<file path="src/rtl/shifter_pkg.sv">
// Shared types and constants for the multicycle shifter: FSM states,
// datapath widths and the per-stage shift amounts.
package shifter_pkg;

  localparam int DATA_W     = 32;
  localparam int SHAMT_W    = 5;
  localparam int NUM_STAGES = 5;

  typedef enum logic [1:0] {
    IDLE  = 2'd0,
    SHIFT = 2'd1,
    DONE  = 2'd2
  } state_t;

  // Stage k shifts by 2**(4-k), so stage k pairs with shamt bit 4-k.
  localparam logic [SHAMT_W-1:0] STAGE_AMT [NUM_STAGES] = '{
    5'd16, 5'd8, 5'd4, 5'd2, 5'd1
  };

  function automatic logic [SHAMT_W-1:0] stage_amount(input logic [2:0] k);
    logic [SHAMT_W-1:0] amt;
    case (k)
      3'd0:    amt = STAGE_AMT[0];
      3'd1:    amt = STAGE_AMT[1];
      3'd2:    amt = STAGE_AMT[2];
      3'd3:    amt = STAGE_AMT[3];
      3'd4:    amt = STAGE_AMT[4];
      default: amt = '0;
    endcase
    return amt;
  endfunction

endpackage

</file>
<file path="src/rtl/shift_stage.sv">
// One combinational shift step: when enabled, shifts by the given amount.
// The arithmetic-right path exists only with MULTICYCLE_SHIFTER_SRA_EN defined.
module shift_stage
  import shifter_pkg::*;
(
  input  logic [DATA_W-1:0]  data_in,
  input  logic [SHAMT_W-1:0] amount,
  input  logic               enable,
  input  logic               sra,
  output logic [DATA_W-1:0]  data_out
);

`ifdef MULTICYCLE_SHIFTER_SRA_EN
  always_comb begin
    data_out = data_in;
    if (enable) begin
      if (sra) begin
        data_out = $unsigned($signed(data_in) >>> amount);
      end else begin
        data_out = data_in << amount;
      end
    end
  end
`else
  logic unused_sra;
  assign unused_sra = sra;

  always_comb begin
    data_out = data_in;
    if (enable) begin
      data_out = data_in << amount;
    end
  end
`endif

endmodule

</file>
<file path="src/rtl/multicycle_shifter.sv">
// Five-cycle 32-bit shifter (16/8/4/2/1 stages) with IDLE/SHIFT/DONE control.
// Optional arithmetic right shift enabled by macro MULTICYCLE_SHIFTER_SRA_EN.
module multicycle_shifter
  import shifter_pkg::*;
(
  input  logic               clock,
  input  logic               reset_n,
  input  logic               ctrl_start,
  input  logic [DATA_W-1:0]  data_in,
  input  logic [SHAMT_W-1:0] shamt,
  input  logic               ctrl_sra,
  output logic [DATA_W-1:0]  data_result,
  output logic               data_resultRDY,
  output logic               busy
);

  state_t             state_reg, state_next;
  logic [DATA_W-1:0]  work_reg, work_next;
  logic [DATA_W-1:0]  result_reg, result_next;
  logic [SHAMT_W-1:0] shamt_reg, shamt_next;
  logic [2:0]         stage_reg, stage_next;
  logic               sra_dir;
  logic               accept;
  logic               last_stage;
  logic [DATA_W-1:0]  stage_out;

`ifdef MULTICYCLE_SHIFTER_SRA_EN
  logic sra_reg, sra_next;
  assign sra_dir = sra_reg;
`else
  logic unused_ctrl_sra;
  assign unused_ctrl_sra = ctrl_sra;
  assign sra_dir         = 1'b0;
`endif

  assign accept     = ctrl_start && (state_reg == IDLE || state_reg == DONE);
  assign last_stage = (stage_reg == 3'(NUM_STAGES - 1));

  // shamt_reg is shifted left every stage, so its MSB is always the bit for the current stage.
  shift_stage u_stage (
    .data_in  (work_reg),
    .amount   (stage_amount(stage_reg)),
    .enable   (shamt_reg[SHAMT_W-1]),
    .sra      (sra_dir),
    .data_out (stage_out)
  );

  always_comb begin
    state_next  = state_reg;
    work_next   = work_reg;
    result_next = result_reg;
    shamt_next  = shamt_reg;
    stage_next  = stage_reg;
`ifdef MULTICYCLE_SHIFTER_SRA_EN
    sra_next    = sra_reg;
`endif
    case (state_reg)
      SHIFT: begin
        work_next  = stage_out;
        shamt_next = shamt_reg << 1;
        stage_next = stage_reg + 3'd1;
        if (last_stage) begin
          result_next = stage_out;
          state_next  = DONE;
        end
      end
      DONE: begin
        state_next = IDLE;
      end
      default: begin
        state_next = IDLE;
      end
    endcase
    // A start is only seen in IDLE/DONE; it overrides the default transition out of those states.
    if (accept) begin
      work_next  = data_in;
      shamt_next = shamt;
      stage_next = 3'd0;
      state_next = SHIFT;
`ifdef MULTICYCLE_SHIFTER_SRA_EN
      sra_next   = ctrl_sra;
`endif
    end
  end

  always_ff @(posedge clock or negedge reset_n) begin
    if (!reset_n) begin
      state_reg  <= IDLE;
      work_reg   <= '0;
      result_reg <= '0;
      shamt_reg  <= '0;
      stage_reg  <= '0;
`ifdef MULTICYCLE_SHIFTER_SRA_EN
      sra_reg    <= 1'b0;
`endif
    end else begin
      state_reg  <= state_next;
      work_reg   <= work_next;
      result_reg <= result_next;
      shamt_reg  <= shamt_next;
      stage_reg  <= stage_next;
`ifdef MULTICYCLE_SHIFTER_SRA_EN
      sra_reg    <= sra_next;
`endif
    end
  end

  assign data_result    = result_reg;
  assign data_resultRDY = (state_reg == DONE);
  assign busy           = (state_reg == SHIFT);

endmodule

</file>
<file path="config.mk">
export PLATFORM = asap7
export DESIGN_NAME = multicycle_shifter
export DESIGN_NICKNAME = d
export VERILOG_FILES = /design/src/rtl/shifter_pkg.sv /design/src/rtl/shift_stage.sv /design/src/rtl/multicycle_shifter.sv
export SDC_FILE = /design/constraint.sdc
export NUM_CORES = 1
export LEC_CHECK = 0
export ABC_CLOCK_PERIOD_IN_PS = 290
export BUFFER_PORTS_ARGS = -buffer_cell BUFx2_ASAP7_75t_R
export CAP_MARGIN = 20
export CORE_MARGIN = 1.2
export CORE_UTILIZATION = 54
export CORNER = TC
export DETAILED_ROUTE_END_ITERATION = 6
export PLACE_DENSITY = 0.79
export SYNTH_ARGS = -nofsm -noshare
export SYNTH_HDL_FRONTEND = slang
export SYNTH_SLANG_ARGS = --single-unit
</file>
<file path="constraint.sdc">
# times in ps, capacitances in fF
create_clock -name clock -period 290 [get_ports clock]
set_clock_uncertainty 10 [all_clocks]
set_input_delay 14.5 -clock clock [delete_from_list [all_inputs] [get_ports clock]]
set_output_delay 14.5 -clock clock [all_outputs]
set_load 2 [all_outputs]
</file>
<file path="asap7_excerpts/config.mk">
# Some lines of asap7/config.mk
# A value set with ?= is a default, which the design's own settings replace.
export DONT_USE_CELLS          = *x1p*_ASAP7* *xp*_ASAP7*
export DONT_USE_CELLS          += SDF* ICG*
export PLACE_DENSITY ?= 0.60
export MIN_ROUTING_LAYER       ?= M2
export MIN_CLK_ROUTING_LAYER   ?= M4
export MAX_ROUTING_LAYER       ?= M7
</file>
<file path="asap7_excerpts/tech.lef">
# Some lines of asap7/lef/asap7_tech_1x_201209.lef
LAYER M1
  TYPE ROUTING ;
  DIRECTION VERTICAL ;
  PITCH 0.036 ;
  WIDTH 0.018 ;
END M1
LAYER M2
  TYPE ROUTING ;
  DIRECTION HORIZONTAL ;
  WIDTH 0.018 ;
  PITCH 0.045 0.036 ;
END M2
LAYER M3
  TYPE ROUTING ;
  DIRECTION VERTICAL ;
  PITCH 0.036 ;
  WIDTH 0.018 ;
END M3
LAYER M4
  TYPE ROUTING ;
  DIRECTION HORIZONTAL ;
  PITCH 0.048 ;
  WIDTH 0.024 ;
END M4
LAYER M5
  TYPE ROUTING ;
  DIRECTION VERTICAL ;
  PITCH 0.048 ;
  WIDTH 0.024 ;
END M5
LAYER M6
  TYPE ROUTING ;
  DIRECTION HORIZONTAL ;
  PITCH 0.064 ;
  WIDTH 0.032 ;
END M6
LAYER M7
  TYPE ROUTING ;
  DIRECTION VERTICAL ;
  PITCH 0.064 ;
  WIDTH 0.032 ;
  TYPE ROUTING ;
  DIRECTION VERTICAL ;
END M7
# Some lines of asap7/lef/asap7sc7p5t_28_R_1x_220121a.lef
SITE asap7sc7p5t
  CLASS CORE ;
  SIZE 0.054 BY 0.270 ;
END asap7sc7p5t
</file>
<file path="asap7_excerpts/setRC.tcl">
# Some lines of asap7/setRC.tcl
# Resistance in kohm and capacitance in fF, per um of wire. Final timing uses extracted values instead.
set_layer_rc -layer M2 -resistance 4.62311E-02 -capacitance 1.84542E-01
set_layer_rc -layer M3 -resistance 3.63251E-02 -capacitance 1.53955E-01
set_layer_rc -layer M4 -resistance 2.03083E-02 -capacitance 1.89434E-01
set_layer_rc -layer M5 -resistance 1.93005E-02 -capacitance 1.71593E-01
set_layer_rc -layer M6 -resistance 1.18619E-02 -capacitance 1.76146E-01
set_layer_rc -layer M7 -resistance 1.25311E-02 -capacitance 1.47030E-01
set_wire_rc -signal -resistance 3.23151E-02 -capacitance 1.73323E-01
set_wire_rc -clock -resistance 5.13971E-02 -capacitance 1.44549E-01
</file>
<file path="asap7_excerpts/cells.lib">
/* Parts of the Liberty data used for synthesis and timing (excerpt, values as in the source).
   Cells: for some kinds of gate, the type with the most total area after synthesis of run 1. It
   also covers part of the worst setup path after layout of run 1. Delay tables are given for some
   arcs of that path, cut to the rows and columns near its slews and loads. Where several tables fit
   an arc's edges, the slowest sets its delay; tables that set no delay on this path are left out.
   All files have the units and conditions of the first. Other cells, attributes and tables are
   omitted. */
/* asap7/lib/NLDM/asap7sc7p5t_AO_RVT_TT_nldm_211120.lib.gz */
library (asap7sc7p5t_AO_RVT_TT_nldm_211120) {
  delay_model : table_lookup;
  capacitive_load_unit (1,ff);
  leakage_power_unit : "1pW";
  time_unit : "1ps";
  voltage_unit : "1V";
  nom_temperature : 25;
  nom_voltage : 0.7;
  operating_conditions (PVT_0P7V_25C) {
    process : 1;
    temperature : 25;
    voltage : 0.7;
  }
  lu_table_template (delay_template_7x7_x1) {
    variable_1 : input_net_transition;
    variable_2 : total_output_net_capacitance;
  }
  cell (AO21x1_ASAP7_75t_R) {
    area : 0.08748;
    leakage_power () {
      value : 121.333;
    }
    pin (Y) {
      direction : output;
      function : "(A1 * A2) + (B)";
    }
    pin (A1) {
      direction : input;
      capacitance : 0.556025;
    }
    pin (A2) {
      direction : input;
      capacitance : 0.57002;
    }
    pin (B) {
      direction : input;
      capacitance : 0.570737;
    }
  }
  cell (AO22x2_ASAP7_75t_R) {
    area : 0.1458;
    pin (Y) {
      direction : output;
      function : "(A1 * A2) + (B1 * B2)";
      timing () {
        related_pin : "A2";
        timing_sense : positive_unate;
        timing_type : combinational;
        when : "(A1 * !B1 * B2)";
        cell_fall (delay_template_7x7_x1) {
          index_1 ("10, 20, 40");
          index_2 ("1.44, 2.88");
          values ( \
            "27.2748, 30.7822", \
            "29.8094, 33.3135", \
            "34.6502, 38.1389" \
          );
        }
      }
    }
    pin (A1) {
      direction : input;
      capacitance : 0.510194;
    }
    pin (A2) {
      direction : input;
      capacitance : 0.558678;
    }
    pin (B1) {
      direction : input;
      capacitance : 0.546109;
    }
    pin (B2) {
      direction : input;
      capacitance : 0.584891;
    }
  }
}
/* asap7/lib/NLDM/asap7sc7p5t_INVBUF_RVT_TT_nldm_220122.lib.gz */
library (asap7sc7p5t_INVBUF_RVT_TT_nldm_211120) {
  lu_table_template (delay_template_7x7_x1) {
    variable_1 : input_net_transition;
    variable_2 : total_output_net_capacitance;
  }
  cell (BUFx2_ASAP7_75t_R) {
    area : 0.0729;
    leakage_power () {
      value : 136.426;
    }
    pin (Y) {
      direction : output;
      function : "A";
    }
    pin (A) {
      direction : input;
      capacitance : 0.534279;
    }
  }
  cell (BUFx6f_ASAP7_75t_R) {
    area : 0.1458;
    pin (Y) {
      direction : output;
      function : "A";
      timing () {
        related_pin : "A";
        timing_sense : positive_unate;
        timing_type : combinational;
        cell_fall (delay_template_7x7_x1) {
          index_1 ("20, 40, 80");
          index_2 ("2.88, 5.76");
          values ( \
            "21.2604, 23.4789", \
            "27.2737, 29.6023", \
            "35.5785, 38.1133" \
          );
        }
      }
    }
    pin (A) {
      direction : input;
      capacitance : 1.20287;
    }
  }
}
/* asap7/lib/NLDM/asap7sc7p5t_OA_RVT_TT_nldm_211120.lib.gz */
library (asap7sc7p5t_OA_RVT_TT_nldm_211120) {
  lu_table_template (delay_template_7x7_x1) {
    variable_1 : input_net_transition;
    variable_2 : total_output_net_capacitance;
  }
  cell (OA211x2_ASAP7_75t_R) {
    area : 0.11664;
    pin (Y) {
      direction : output;
      function : "(A1 * B * C) + (A2 * B * C)";
      timing () {
        related_pin : "C";
        timing_sense : positive_unate;
        timing_type : combinational;
        when : "(A1 * A2 * B)";
        cell_fall (delay_template_7x7_x1) {
          index_1 ("10, 20, 40");
          index_2 ("1.44, 2.88, 5.76");
          values ( \
            "38.6479, 42.7264, 49.1665", \
            "42.104, 46.1781, 52.5883", \
            "49.774, 53.8421, 60.2916" \
          );
        }
      }
    }
    pin (A1) {
      direction : input;
      capacitance : 0.488092;
    }
    pin (A2) {
      direction : input;
      capacitance : 0.516908;
    }
    pin (B) {
      direction : input;
      capacitance : 0.393812;
    }
    pin (C) {
      direction : input;
      capacitance : 0.404454;
    }
  }
  cell (OA21x2_ASAP7_75t_R) {
    area : 0.10206;
    leakage_power () {
      value : 177.822;
    }
    pin (Y) {
      direction : output;
      function : "(A1 * B) + (A2 * B)";
    }
    pin (A1) {
      direction : input;
      capacitance : 0.554684;
    }
    pin (A2) {
      direction : input;
      capacitance : 0.584891;
    }
    pin (B) {
      direction : input;
      capacitance : 0.572654;
    }
  }
}
/* asap7/lib/NLDM/asap7sc7p5t_SEQ_RVT_TT_nldm_220123.lib */
library (asap7sc7p5t_SEQ_RVT_TT_nldm_220123) {
  lu_table_template (delay_template_7x7) {
    variable_1 : input_net_transition;
    variable_2 : total_output_net_capacitance;
  }
  cell (DFFASRHQNx1_ASAP7_75t_R) {
    area : 0.37908;
    leakage_power () {
      value : 288.555;
    }
    pin (QN) {
      direction : output;
      function : "IQN";
      timing () {
        related_pin : "CLK";
        timing_sense : non_unate;
        timing_type : rising_edge;
        cell_rise (delay_template_7x7) {
          index_1 ("20, 40");
          index_2 ("0.72, 1.44");
          values ( \
            "56.3661, 61.5683", \
            "61.9452, 67.1315" \
          );
        }
      }
    }
    pin (CLK) {
      direction : input;
      capacitance : 0.462899;
    }
    pin (D) {
      direction : input;
      capacitance : 0.561679;
    }
    pin (RESETN) {
      direction : input;
      capacitance : 0.73979;
    }
    pin (SETN) {
      direction : input;
      capacitance : 1.07945;
    }
    ff (IQN,IQNN) {
      clear : "!SETN";
      clocked_on : "CLK";
      next_state : "!D";
      preset : "!RESETN";
    }
  }
}
/* asap7/lib/NLDM/asap7sc7p5t_SIMPLE_RVT_TT_nldm_211120.lib.gz */
library (asap7sc7p5t_SIMPLE_RVT_TT_nldm_211120) {
  lu_table_template (delay_template_7x7_x1) {
    variable_1 : input_net_transition;
    variable_2 : total_output_net_capacitance;
  }
  cell (NAND2x2_ASAP7_75t_R) {
    area : 0.1458;
    pin (Y) {
      direction : output;
      function : "(!A) + (!B)";
      timing () {
        related_pin : "B";
        timing_sense : negative_unate;
        timing_type : combinational;
        cell_fall (delay_template_7x7_x1) {
          index_1 ("20, 40, 80");
          index_2 ("2.88, 5.76, 11.52");
          values ( \
            "13.2746, 17.8812, 26.0806", \
            "17.0663, 23.338, 32.9277", \
            "21.5632, 30.1308, 43.3229" \
          );
        }
      }
    }
    pin (A) {
      direction : input;
      capacitance : 1.92205;
    }
    pin (B) {
      direction : input;
      capacitance : 2.03952;
    }
  }
  cell (OR3x1_ASAP7_75t_R) {
    area : 0.08748;
    pin (Y) {
      direction : output;
      function : "(A) + (B) + (C)";
      timing () {
        related_pin : "C";
        timing_sense : positive_unate;
        timing_type : combinational;
        cell_fall (delay_template_7x7_x1) {
          index_1 ("5, 10");
          index_2 ("0.72, 1.44");
          values ( \
            "27.9606, 31.5357", \
            "29.074, 32.6708" \
          );
        }
      }
    }
    pin (A) {
      direction : input;
      capacitance : 0.591509;
    }
    pin (B) {
      direction : input;
      capacitance : 0.553062;
    }
    pin (C) {
      direction : input;
      capacitance : 0.553348;
    }
  }
}
</file>
# After elaboration in Yosys (flattened, before gate mapping)
# Cells that the tools add are included.
# totals
out_inout_bits	34
ff_bits	74
# op_classes
mux	11
n_eq_ne	7
add_sub_neg	1
n_shift	1
reduce_logical	6
# ops
cell	count
32-bit two-way mux	3
32-bit by 5-bit left shift with 32-bit output	1
5-bit case mux with 5 select lines	1
5-bit two-way mux	2
3-bit by 2-bit equality test with 1-bit output (second input constant)	2
2-bit two-way mux	3
3-bit two-way mux	2
3-bit by 1-bit adder with 3-bit output (second input constant)	1
3-bit by 1-bit equality test with 1-bit output (second input constant)	1
3-bit equality test (second input constant)	1
3-bit logical NOT	1
3-bit by 1-bit inequality test with 1-bit output (second input constant)	1
2-bit by 1-bit equality test with 1-bit output (second input constant)	1
2-bit equality test (second input constant)	1
2-bit logical NOT	1
2-bit AND reduction	1
2-bit nonzero test	1
1-bit logical AND	1
1-bit logical OR	1

# Logic depth before layout (Yosys ltp)
# Gate-level depths: netlist of run 1.
# depth
word_depth	6
ltp_mapped	9

# Cells and area by module
# Synthesis of run 1 repeated with hierarchy kept, for this count alone.
# hier_totals
cells_unflattened	681
area_unflattened_um2	86.911
# modules_own_cells
mod	cells_each	n_inst	area_per_inst_um2
multicycle_shifter	343	1	52.371
shift_stage	338	1	34.540

# Worst setup path before layout of run 1
# OpenSTA, ideal clock, no wires.
# synth_path
path_type	register -> register
from	register stage_reg[1]
to	register work_reg[21]
t_arrival_ps	273.1
period_less_slack_ps	311.2
slack_ps	-21.2
setup_ps	28.0
required_ps	252.0
n_path_buf	3
path_stages_with_launch	8
path_cell_list	DFFASRHQNx1 BUFx6f BUFx2 BUFx2 AO21x1 OR3x1 OA211x2 OAI21x1
# synth_via
elab_chain_cells	6
elab_cells_between_ends	10
classes_between	4 x eq/ne; 1 x shift; 4 x mux; 1 x reduce/logical
# synth_rtl
element	line	source
start: declaration	multicycle_shifter.sv:21	logic [2:0] stage_reg, stage_next;
start signal: assignment	multicycle_shifter.sv:101	stage_reg <= stage_next;
3-bit equality test, or another cell as far along	shifter_pkg.sv:22	case (k)
5-bit case mux with 5 select lines *	shifter_pkg.sv:22	
32-bit by 5-bit left shift with 32-bit output *	shift_stage.sv:31	data_out = data_in << amount;
32-bit two-way mux *	shift_stage.sv:30	if (enable) begin
32-bit two-way mux *	multicycle_shifter.sv:57	case (state_reg)
32-bit two-way mux *	multicycle_shifter.sv:75	if (accept) begin
end signal: assignment	multicycle_shifter.sv:98	work_reg <= work_next;
end: declaration	multicycle_shifter.sv:18	logic [DATA_W-1:0] work_reg, work_next;
# Mark *: on every way between the ends. The rest lies on a longest branch, timed or not. The select of a mux whose other input is x is not followed.
# A chain may end at the register's enable or synchronous reset.

# Final worst setup path of run 1
# layout_path
from	register stage_reg[0]
to	register work_reg[14]
# The elaborated chain is that of the path after synthesis.

# Cells and area after synthesis of run 1, for the excerpt's cell types
# synth_cell_usage
lib_cell	count	total_area_um2
DFFASRHQNx1	74	28.052
AO21x1	86	7.523
OA21x2	49	5.001
OA211x2	35	4.082
BUFx2	54	3.937
OR3x1	24	2.100
BUFx6f	4	0.583
NAND2x2	1	0.146
types not in the excerpt (30)	311	31.624
all cells	638	83.048

# Slew, load and delay along the final worst setup path of run 1
# Extracted parasitics: loads include the wires, and delays are computed at the effective capacitance, not at the whole load.
# layout_path_start
path_type	register -> register
launch_clock_arrival_ps	65.2
# layout_arcs
lib_cell	pins	edges	input_wire_delay_ps	input_transition_ps	fanout	load_cap_fF	arc_delay_ps
DFFASRHQNx1	CLK->QN	rise->rise	0.0	23.4	1	1.26	61.2
BUFx6f	A->Y	rise->rise	0.1	24.3	8	13.47	28.0
NAND2x2	B->Y	rise->fall	1.2	25.9	4	6.51	20.3
BUFx6f	A->Y	fall->fall	0.5	27.5	3	2.66	23.3
OR3x1	C->Y	fall->fall	0.1	8.2	1	0.54	27.7
OA211x2	C->Y	fall->fall	0.0	10.5	1	0.84	37.1
OA21x2	A1->Y	fall->fall	0.1	13.3	2	2.66	28.7
AO22x2	A2->Y	fall->fall	0.2	15.8	2	1.57	29.0
AO222x2	B1->Y	fall->fall	0.1	12.1	1	0.79	41.1
# layout_path_end
t_arrival_ps	364.1
required_ps	340.5
slack_ps	-23.6

==> results of run 1 <==
metal layers:
metal	wire length (um)	up-vias	part of all wire
M6	2	0	0.00073
M5	139	2	0.051
M3	1380	1053	0.50
M7	0	-	0
M2	739	4402	0.27
M4	475	173	0.17
M1	-	2911	-
kinds of logic (layout without fill, tap and decap cells):
family	Yosys count	after routing	share of synthesized area
flops	74	74	0.338
buf+inv	139	374	0.102
compound gates	305	305	0.429
simple gates	119	120	0.130
other cells	1	74	0.000527
per-stage QoR:
stage / cell area [um^2] / utilization / cells / TNS, ps
2_1_floorplan: 86.8 / - / 711 / -146
3_3_place_gp: 99.5 / 0.665 / 914 / -508
3_5_place_dp: 99.5 / 0.665 / 914 / -681
4_1_cts: 110 / 0.737 / 1028 / -551
5_1_grt: 112 / 0.746 / 1037 / -1058
6_report: 112 / 0.746 / 1037 / -846
power groups by stage:
stage                     Sequential, mW  Clock [mW]  Combinational [mW]
final                              0.613       0.212                2.45
after global routing               0.618       0.220                2.50
after floorplan                    0.616           0                1.66
after detailed placement           0.621           0                2.18
after global placement             0.619           0                2.16
after CTS                          0.609       0.210                2.33
worst register-to-register path: stages, from the launching register on:
cell and delay (ps):
DFFASRHQNx1_ASAP7_75t_R 61, BUFx6f_ASAP7_75t_R 28, NAND2x2_ASAP7_75t_R 21, BUFx6f_ASAP7_75t_R 24, OR3x1_ASAP7_75t_R 28, OA211x2_ASAP7_75t_R 37
OA21x2_ASAP7_75t_R 29, AO22x2_ASAP7_75t_R 29, AO222x2_ASAP7_75t_R 41
cell usage in the layout, fill, tap and decap left out, types with 4 or more instances in the layout:
cell	instances
OA22x2_ASAP7_75t_R	7
OAI21x1_ASAP7_75t_R	13
OR4x1_ASAP7_75t_R	10
AO21x1_ASAP7_75t_R	86
BUFx2_ASAP7_75t_R	159
BUFx4f_ASAP7_75t_R	5
NAND2x2_ASAP7_75t_R	4
NOR2x1_ASAP7_75t_R	6
BUFx3_ASAP7_75t_R	89
OA21x2_ASAP7_75t_R	49
AOI21x1_ASAP7_75t_R	9
NAND2x1_ASAP7_75t_R	18
AO211x2_ASAP7_75t_R	8
AO32x1_ASAP7_75t_R	40
BUFx12f_ASAP7_75t_R	6
AO22x1_ASAP7_75t_R	5
AO222x2_ASAP7_75t_R	6
AND2x4_ASAP7_75t_R	8
AO22x2_ASAP7_75t_R	7
AND2x2_ASAP7_75t_R	24
INVx3_ASAP7_75t_R	4
AO221x1_ASAP7_75t_R	16
OR3x1_ASAP7_75t_R	23
OAI22x1_ASAP7_75t_R	4
OA211x2_ASAP7_75t_R	35
BUFx4_ASAP7_75t_R	11
DFFASRHQNx1_ASAP7_75t_R	74
INVx1_ASAP7_75t_R	68
AOI221x1_ASAP7_75t_R	4
AOI22x1_ASAP7_75t_R	8
BUFx6f_ASAP7_75t_R	25
AND3x1_ASAP7_75t_R	18
TIEHIx1_ASAP7_75t_R	74
path summary, 6_finish.rpt:
| check | cells after the start | slack, ps | from | endpoint |
|---|---|---|---|---|
| setup / recovery | 8 | -24 | stage_reg[0] | work_reg[14] |
| hold / removal | 4 | 4 | data_in[25] | work_reg[25] |
| setup reg to reg | 8 | -24 | stage_reg[0] | work_reg[14] |
| hold reg to reg | 2 | 60 | shamt_reg[3] | shamt_reg[3] |
| max in group asynchronous | 5 | 222 | reset_n | data_result[5] |
| min in group asynchronous | 5 | 9 | reset_n | state_reg[0] |
cell type report:
| class | instances | area, um^2 | share of cell area |
|---|---|---|---|
| Clock inverter | 3 | 0.248 | 0.00222 |
| Inverter | 73 | 3.34 | 0.0299 |
| Tie cell | 74 | 3.24 | 0.0290 |
| Multi-Input combinational cell | 425 | 47.3 | 0.424 |
| Tap cell | 90 | 2.62 | 0.0235 |
| Clock buffer | 13 | 1.55 | 0.0138 |
| Sequential cell | 74 | 28.1 | 0.251 |
| Timing Repair Buffer | 285 | 25.3 | 0.227 |
repair_timing:
| action | 4_1_cts | 5_1_grt |
|---|---|---|
| setup buffers | 11 | 5 |
| endpoints found under the hold margin | 57 | 2 |
| hold buffers | 82 | 2 |
| setup endpoints to repair | 61 | 62 |
| gates resized for setup | 35 | 18 |
| cloned | 5 | 2 |
| pin swaps | 26 | 24 |
==> impl_metrics.prom, run 1 <==
# TYPE chip_impl_metric gauge
chip_impl_metric{name="cts_made_buffers",unit=""} 9
chip_impl_metric{name="cell_internal_pwr",unit="mW"} 1.84
chip_impl_metric{name="via_density",unit=""} 8.24
chip_impl_metric{name="timing.critical_path.buf_inv",unit=""} 2
chip_impl_metric{name="synth.cell_area",unit="um^2"} 83.0
chip_impl_metric{name="drt-total-wl",unit="mm"} 2.74
chip_impl_info{name="crit_type",value="reg2reg"} 1
chip_impl_metric{name="grtUsagem2",unit=""} 0.313
chip_impl_metric{name="pre_cts_ws",unit="ps"} -30.1
chip_impl_metric{name="p_comb_frac",unit=""} 0.748
chip_impl_metric{name="insertedDiodeCount",unit=""} 0
chip_impl_metric{name="power.sequential.fraction",unit=""} 0.187
chip_impl_metric{name="initialDrtViolationCount",unit=""} 396
chip_impl_metric{name="gr-usage-m4",unit=""} 0.0448
chip_impl_info{name="busiest_layer",value="M3"} 1
chip_impl_info{name="path_cells",value="BUFx6f, NAND2x2, BUFx6f, OR3x1, OA211x2, OA21x2, AO22x2, AO222x2"} 1
chip_impl_metric{name="finalMaxSlewViolations",unit=""} 0
chip_impl_metric{name="drv_cap",unit=""} 0
chip_impl_info{name="rsz0062_at_grt",value="true"} 1
chip_impl_info{name="violations",value="negative setup slack"} 1
chip_impl_info{name="crit_top_cell",value="BUFx6f_ASAP7_75t_R"} 1
chip_impl_metric{name="die_h",unit="um"} 14.8
chip_impl_metric{name="floorplan.die_area",unit="um^2"} 219
chip_impl_metric{name="gpl.final_weighted_congestion",unit=""} 0.704
chip_impl_metric{name="ctsLongestPathBuffers",unit=""} 2
chip_impl_metric{name="layout.nets",unit=""} 983
chip_impl_metric{name="setup_slack",unit="ps"} -23.7
chip_impl_info{name="run_status",value="finished, violations left"} 1
chip_impl_metric{name="yosysTopAreaCellShare",unit=""} 0.338
chip_impl_metric{name="final_layout_size_suffix_gt1_frac",unit=""} 0.494
chip_impl_metric{name="synth_sequential_area_ratio",unit=""} 0.338
chip_impl_metric{name="drtAntennaViolNets",unit=""} 0
chip_impl_metric{name="power.total",unit="mW"} 3.27
chip_impl_info{name="cts_tree",value="built"} 1
chip_impl_metric{name="max_slew.worst_pin.slew",unit="ps"} 86.6
chip_impl_metric{name="num_io_pins",unit=""} 75
chip_impl_metric{name="setup_viol_count_final",unit=""} 59
chip_impl_metric{name="m3_usage",unit=""} 0.323
chip_impl_metric{name="final.hold.worst_slack",unit="ps"} 3.51
chip_impl_metric{name="clock_power_share",unit=""} 0.065
chip_impl_metric{name="floorplan.initialDensity",unit=""} 0.555
chip_impl_info{name="count_leader_synth",value="AO21x1_ASAP7_75t_R"} 1
chip_impl_metric{name="cts-htree-levels",unit=""} 3
chip_impl_metric{name="grt_first_pass_wirelength",unit="mm"} 4.09
chip_impl_info{name="yosys-top-cells-count",value="86 x AO21x1_ASAP7_75t_R, 74 x DFFASRHQNx1_ASAP7_75t_R, 69 x INVx1_ASAP7_75t_R"} 1
chip_impl_metric{name="io_buffer_count",unit=""} 73
chip_impl_metric{name="grt_overflow",unit=""} 0
chip_impl_metric{name="power_switching_share",unit=""} 0.437
chip_impl_metric{name="post_drt_wl_per_cell",unit="um"} 2.64
chip_impl_metric{name="hold_violations",unit=""} 0
chip_impl_metric{name="insertion_delay",unit="ps"} 66
chip_impl_info{name="primary_ff_master_synth",value="DFFASRHQNx1_ASAP7_75t_R"} 1
chip_impl_metric{name="timing.final.crit_share",unit=""} 1.08
chip_impl_info{name="min_path_type",value="in2reg"} 1
chip_impl_metric{name="synthesis.instances",unit=""} 638
chip_impl_info{name="category_of_the_worst_setup_path_launch_point",value="flip-flop"} 1
chip_impl_metric{name="cp_max_fo",unit=""} 8
chip_impl_metric{name="post-route-drc-count",unit=""} 0
chip_impl_metric{name="relSlewSlack",unit=""} 0.729
chip_impl_info{name="largest_cells_by_area_after_synthesis",value="DFFASRHQNx1_ASAP7_75t_R 34%, AO21x1_ASAP7_75t_R 9.1%, OA21x2_ASAP7_75t_R 6.0%"} 1
chip_impl_info{name="timing.critical_path.max_delay_family",value="compound AO/OA/AOI/OAI gates"} 1
chip_impl_metric{name="fillers",unit=""} 667
chip_impl_metric{name="static-leakage-power",unit="nW"} 87.3
chip_impl_metric{name="powerDensity",unit="mW/mm^2"} 29300
chip_impl_metric{name="power.ir.vdd_worst",unit="mV"} 8.00
chip_impl_metric{name="yosys_register_bits",unit=""} 74
chip_impl_metric{name="max_freq",unit="MHz"} 3190
chip_impl_metric{name="critPathMaxStageDelay",unit="ps"} 61
chip_impl_metric{name="cp_data_arrival_time",unit="ps"} 364
chip_impl_metric{name="syn_area_per_cell",unit="um^2"} 0.130
chip_impl_metric{name="number_of_global_route_vias_before_repair",unit=""} 7731
chip_impl_metric{name="clk_pin_slew_worst_paths",unit="ps"} 24
chip_impl_metric{name="synth_async_sr_flop_share",unit=""} 1.00
chip_impl_metric{name="synth_cell_type_count",unit=""} 38
chip_impl_metric{name="clkSinkCount",unit=""} 74
chip_impl_metric{name="rows",unit=""} 45
chip_impl_metric{name="core-area",unit="um^2"} 150
chip_impl_metric{name="detail_route.first_pass.iterations",unit=""} 4
chip_impl_info{name="timing.critical_path.to_type",value="flip-flop"} 1
chip_impl_info{name="clock-root-buffer",value="BUFx4_ASAP7_75t_R"} 1
chip_impl_metric{name="largest_net_degree_at_the_start_of_global_routing",unit=""} 29
chip_impl_metric{name="syn_to_final_growth",unit="%"} 34.5
chip_impl_metric{name="die_w",unit="um"} 14.8
chip_impl_metric{name="switching_power_of_the_nets",unit="mW"} 1.43
chip_impl_metric{name="route.vias.total",unit=""} 8541
chip_impl_info{name="crit_path_max_delay_cell_type",value="DFFASRHQNx1_ASAP7_75t_R"} 1
chip_impl_metric{name="worst-endpoint-required",unit="ps"} 340
chip_impl_metric{name="min_period",unit="ps"} 314
chip_impl_info{name="synth_largest_area_cell",value="DFFASRHQNx1_ASAP7_75t_R"} 1
chip_impl_metric{name="grt.total_usage",unit=""} 0.150
chip_impl_metric{name="place_hpwl",unit="mm"} 1.87
chip_impl_metric{name="yosysWarningCount",unit=""} 1
Power figures use the tool's default switching activity.
==> inputs of run 2 (changes only) <==
--- a/config.mk
+++ b/config.mk
@@ -8,6 +8,7 @@
 export ABC_CLOCK_PERIOD_IN_PS = 290
 export BUFFER_PORTS_ARGS = -buffer_cell BUFx2_ASAP7_75t_R
 export CAP_MARGIN = 20
+export CORE_ASPECT_RATIO = 0.6
 export CORE_MARGIN = 1.2
 export CORE_UTILIZATION = 54
 export CORNER = TC
==> run 2 against run 1 <==
The flow finishes with violations (negative hold slack, negative setup slack). Non-clock buffer count up 1. Register-to-register slack lost 13 ps. Sequential power rose by 0.8%. Die area increased by 0.88%. Critical path type unchanged. Sequential share of layout area down 0.11 points. First-iteration DRC count decreased by 20%.
==> impl_metrics.prom, run 2 (synthesized netlist as in run 1, its figures left out) <==
# TYPE chip_impl_metric gauge
chip_impl_metric{name="core-area",unit="um^2"} 151
chip_impl_metric{name="power.ir.vdd_worst",unit="mV"} 10.0
chip_impl_metric{name="via_density",unit=""} 8.44
chip_impl_metric{name="syn_to_final_growth",unit="%"} 35.1
chip_impl_metric{name="cts-htree-levels",unit=""} 3
chip_impl_metric{name="routedLengthm2",unit="um"} 779
chip_impl_metric{name="detail_route.first_pass.iterations",unit=""} 4
chip_impl_info{name="crit_type",value="reg2reg"} 1
chip_impl_info{name="busiest_layer",value="M2"} 1
chip_impl_metric{name="finalCoreUtilization",unit=""} 0.745
chip_impl_metric{name="num_io_pins",unit=""} 75
chip_impl_metric{name="gr-usage-m4",unit=""} 0.0630
chip_impl_metric{name="post_drt_wl_per_cell",unit="um"} 2.68
chip_impl_info{name="timing.critical_path.to_type",value="flip-flop"} 1
chip_impl_metric{name="route.vias.total",unit=""} 8597
chip_impl_metric{name="setup_viol_count_final",unit=""} 61
chip_impl_metric{name="timing.setup.tns",unit="ps"} -1459
chip_impl_metric{name="powerDensity",unit="mW/mm^2"} 29900
chip_impl_metric{name="die_w",unit="um"} 18.4
chip_impl_metric{name="postPlaceCellArea",unit="um^2"} 98.8
chip_impl_metric{name="wl_m4",unit="um"} 582
chip_impl_metric{name="floorplan.die_area",unit="um^2"} 221
chip_impl_metric{name="final_layout_size_suffix_gt1_frac",unit=""} 0.498
chip_impl_info{name="cts_tree",value="built"} 1
chip_impl_metric{name="drv_cap",unit=""} 0
chip_impl_metric{name="drtAntennaViolNets",unit=""} 0
chip_impl_metric{name="cell_internal_pwr",unit="mW"} 1.91
chip_impl_metric{name="cp_data_arrival_time",unit="ps"} 375
chip_impl_metric{name="p_comb_frac",unit=""} 0.749
chip_impl_metric{name="grt_first_pass_wirelength",unit="mm"} 4.02
chip_impl_metric{name="route.m3.wl",unit="mm"} 1.27
chip_impl_metric{name="static-leakage-power",unit="nW"} 89.0
chip_impl_metric{name="initialDrtViolationCount",unit=""} 315
chip_impl_metric{name="largest_net_degree_at_the_start_of_global_routing",unit=""} 67
chip_impl_metric{name="place_hpwl",unit="mm"} 1.87
chip_impl_metric{name="timing.final.crit_share",unit=""} 1.13
chip_impl_metric{name="io_buffer_count",unit=""} 73
chip_impl_metric{name="m3_usage",unit=""} 0.266
chip_impl_metric{name="ctsLongestPathBuffers",unit=""} 2
chip_impl_metric{name="drt-total-wl",unit="mm"} 2.74
chip_impl_metric{name="post-route-drc-count",unit=""} 0
chip_impl_info{name="run_status",value="finished, violations left"} 1
chip_impl_metric{name="min_period",unit="ps"} 327
chip_impl_metric{name="grt.total_usage",unit=""} 0.141
chip_impl_info{name="clock-root-buffer",value="BUFx4_ASAP7_75t_R"} 1
chip_impl_metric{name="rows",unit=""} 35
chip_impl_info{name="mostFrequentLayoutCell",value="BUFx2_ASAP7_75t_R"} 1
chip_impl_metric{name="grt_overflow",unit=""} 0
chip_impl_metric{name="clkSinkCount",unit=""} 74
chip_impl_metric{name="final.hold.worst_slack",unit="ps"} -3.10
chip_impl_info{name="violations",value="negative hold slack, negative setup slack"} 1
chip_impl_info{name="rsz0062_at_grt",value="true"} 1
chip_impl_metric{name="relSlewSlack",unit=""} 0.258
chip_impl_metric{name="layout.nets",unit=""} 985
chip_impl_metric{name="insertion_delay",unit="ps"} 65
chip_impl_metric{name="insertedDiodeCount",unit=""} 0
chip_impl_metric{name="gpl.final_weighted_congestion",unit=""} 0.677
chip_impl_metric{name="power.sequential.fraction",unit=""} 0.184
chip_impl_metric{name="switching_power_of_the_nets",unit="mW"} 1.44
chip_impl_metric{name="cts_made_buffers",unit=""} 9
chip_impl_metric{name="clk_pin_slew_worst_paths",unit="ps"} 24
chip_impl_metric{name="clock_power_share",unit=""} 0.067
chip_impl_info{name="min_path_type",value="in2async"} 1
chip_impl_metric{name="die_h",unit="um"} 12.0
chip_impl_metric{name="worst-endpoint-required",unit="ps"} 339
chip_impl_metric{name="number_of_global_route_vias_before_repair",unit=""} 7479
chip_impl_metric{name="floorplan.initialDensity",unit=""} 0.552
chip_impl_metric{name="max_slew.worst_pin.slew",unit="ps"} 237
chip_impl_metric{name="finalMaxSlewViolations",unit=""} 0
chip_impl_info{name="mostFrequentLayoutCells",value="160 x BUFx2_ASAP7_75t_R, 85 x AO21x1_ASAP7_75t_R, 85 x BUFx3_ASAP7_75t_R"} 1
chip_impl_metric{name="max_freq",unit="MHz"} 3060
chip_impl_metric{name="grtUsagem2",unit=""} 0.323
chip_impl_info{name="category_of_the_worst_setup_path_launch_point",value="flip-flop"} 1
chip_impl_metric{name="setup_slack",unit="ps"} -36.7
chip_impl_metric{name="power_switching_share",unit=""} 0.431
chip_impl_metric{name="cp_max_fo",unit=""} 7
chip_impl_metric{name="hold_violations",unit=""} 1
chip_impl_metric{name="postLayoutCellArea",unit="um^2"} 112
==> run 2: cell types whose count changed in the layout (fill, tap and decap cells not counted), sizes merged <==
| cell | delta |
|---|---|
| BUF | +4 |
| INV | -3 |
| AND2 | +1 |
| NAND2 | -1 |
| NOR2 | +1 |
==> run 2: what timing repair did <==
item | 4_1_cts | 5_1_grt
setup buffers | 12 | 11
setup endpoints to repair | 61 | 62
hold buffers | 80 | 4
endpoints found under the hold margin | 111 | 4
pin swaps | 34 | 34
gates cloned | 4 | 4
resized for setup | 29 | 33
==> run 2: layout make-up <==
class	count	area [um^2]
Tap cell	70	2.04
Multi-Input combinational cell	426	47.5
Tie cell	74	3.24
Sequential cell	74	28.1
Inverter	73	3.34
Clock buffer	16	1.92
Fill cell	705	38.4
Timing Repair Buffer	286	26.0
==> run 2: through the flow <==
stage	hold slack, ps	total power [mW]	instances	setup WS (ps)
2_1_floorplan	-16.7	2.28	711	-13.7
3_3_place_gp	28.5	2.79	890	-32.4
3_5_place_dp	28.2	2.81	890	-33.5
4_1_cts	0.313	3.17	1001	-32.0
5_1_grt	-0.425	3.42	1019	-38.6
6_report	-3.10	3.35	1019	-36.7
==> run 2: power groups by stage <==
stage / Sequential [mW] / Combinational, mW / Clock [mW]
floorplan: 0.616 / 1.66 / 0
global placement: 0.622 / 2.16 / 0
detailed placement: 0.623 / 2.19 / 0
CTS: 0.615 / 2.33 / 0.223
global route: 0.623 / 2.57 / 0.232
finish: 0.618 / 2.51 / 0.224
==> run 2: path summary, 6_finish.rpt <==
kind	cells past startpoint	to	startpoint	slack (ps)
worst min-delay path	5	data_result[0]	reset_n	-3
worst min register to register	2	shamt_reg[2]	shamt_reg[2]	59
worst max-delay path	8	work_reg[14]	stage_reg[1]	-37
max in group asynchronous	5	data_result[31]	reset_n	194
worst max register to register	8	work_reg[14]	stage_reg[1]	-37
min in group clock	4	work_reg[25]	data_in[25]	3
==> run 2: worst max-delay path: stages, from the launching register on <==
cell and delay [ps]:
DFFASRHQNx1_ASAP7_75t_R 66, BUFx6f_ASAP7_75t_R 31, NAND2x2_ASAP7_75t_R 24, BUFx6f_ASAP7_75t_R 27, OR3x1_ASAP7_75t_R 26, OA211x2_ASAP7_75t_R 35, OA21x2_ASAP7_75t_R 29, AO22x2_ASAP7_75t_R 28
AO222x2_ASAP7_75t_R 40
==> run 2: layer usage <==
metal	vias to the layer above	part of all wire
M1	2916	-
M2	4459	0.28
M3	1098	0.46
M4	114	0.21
M5	8	0.033
M6	2	0.0037
M7	-	0
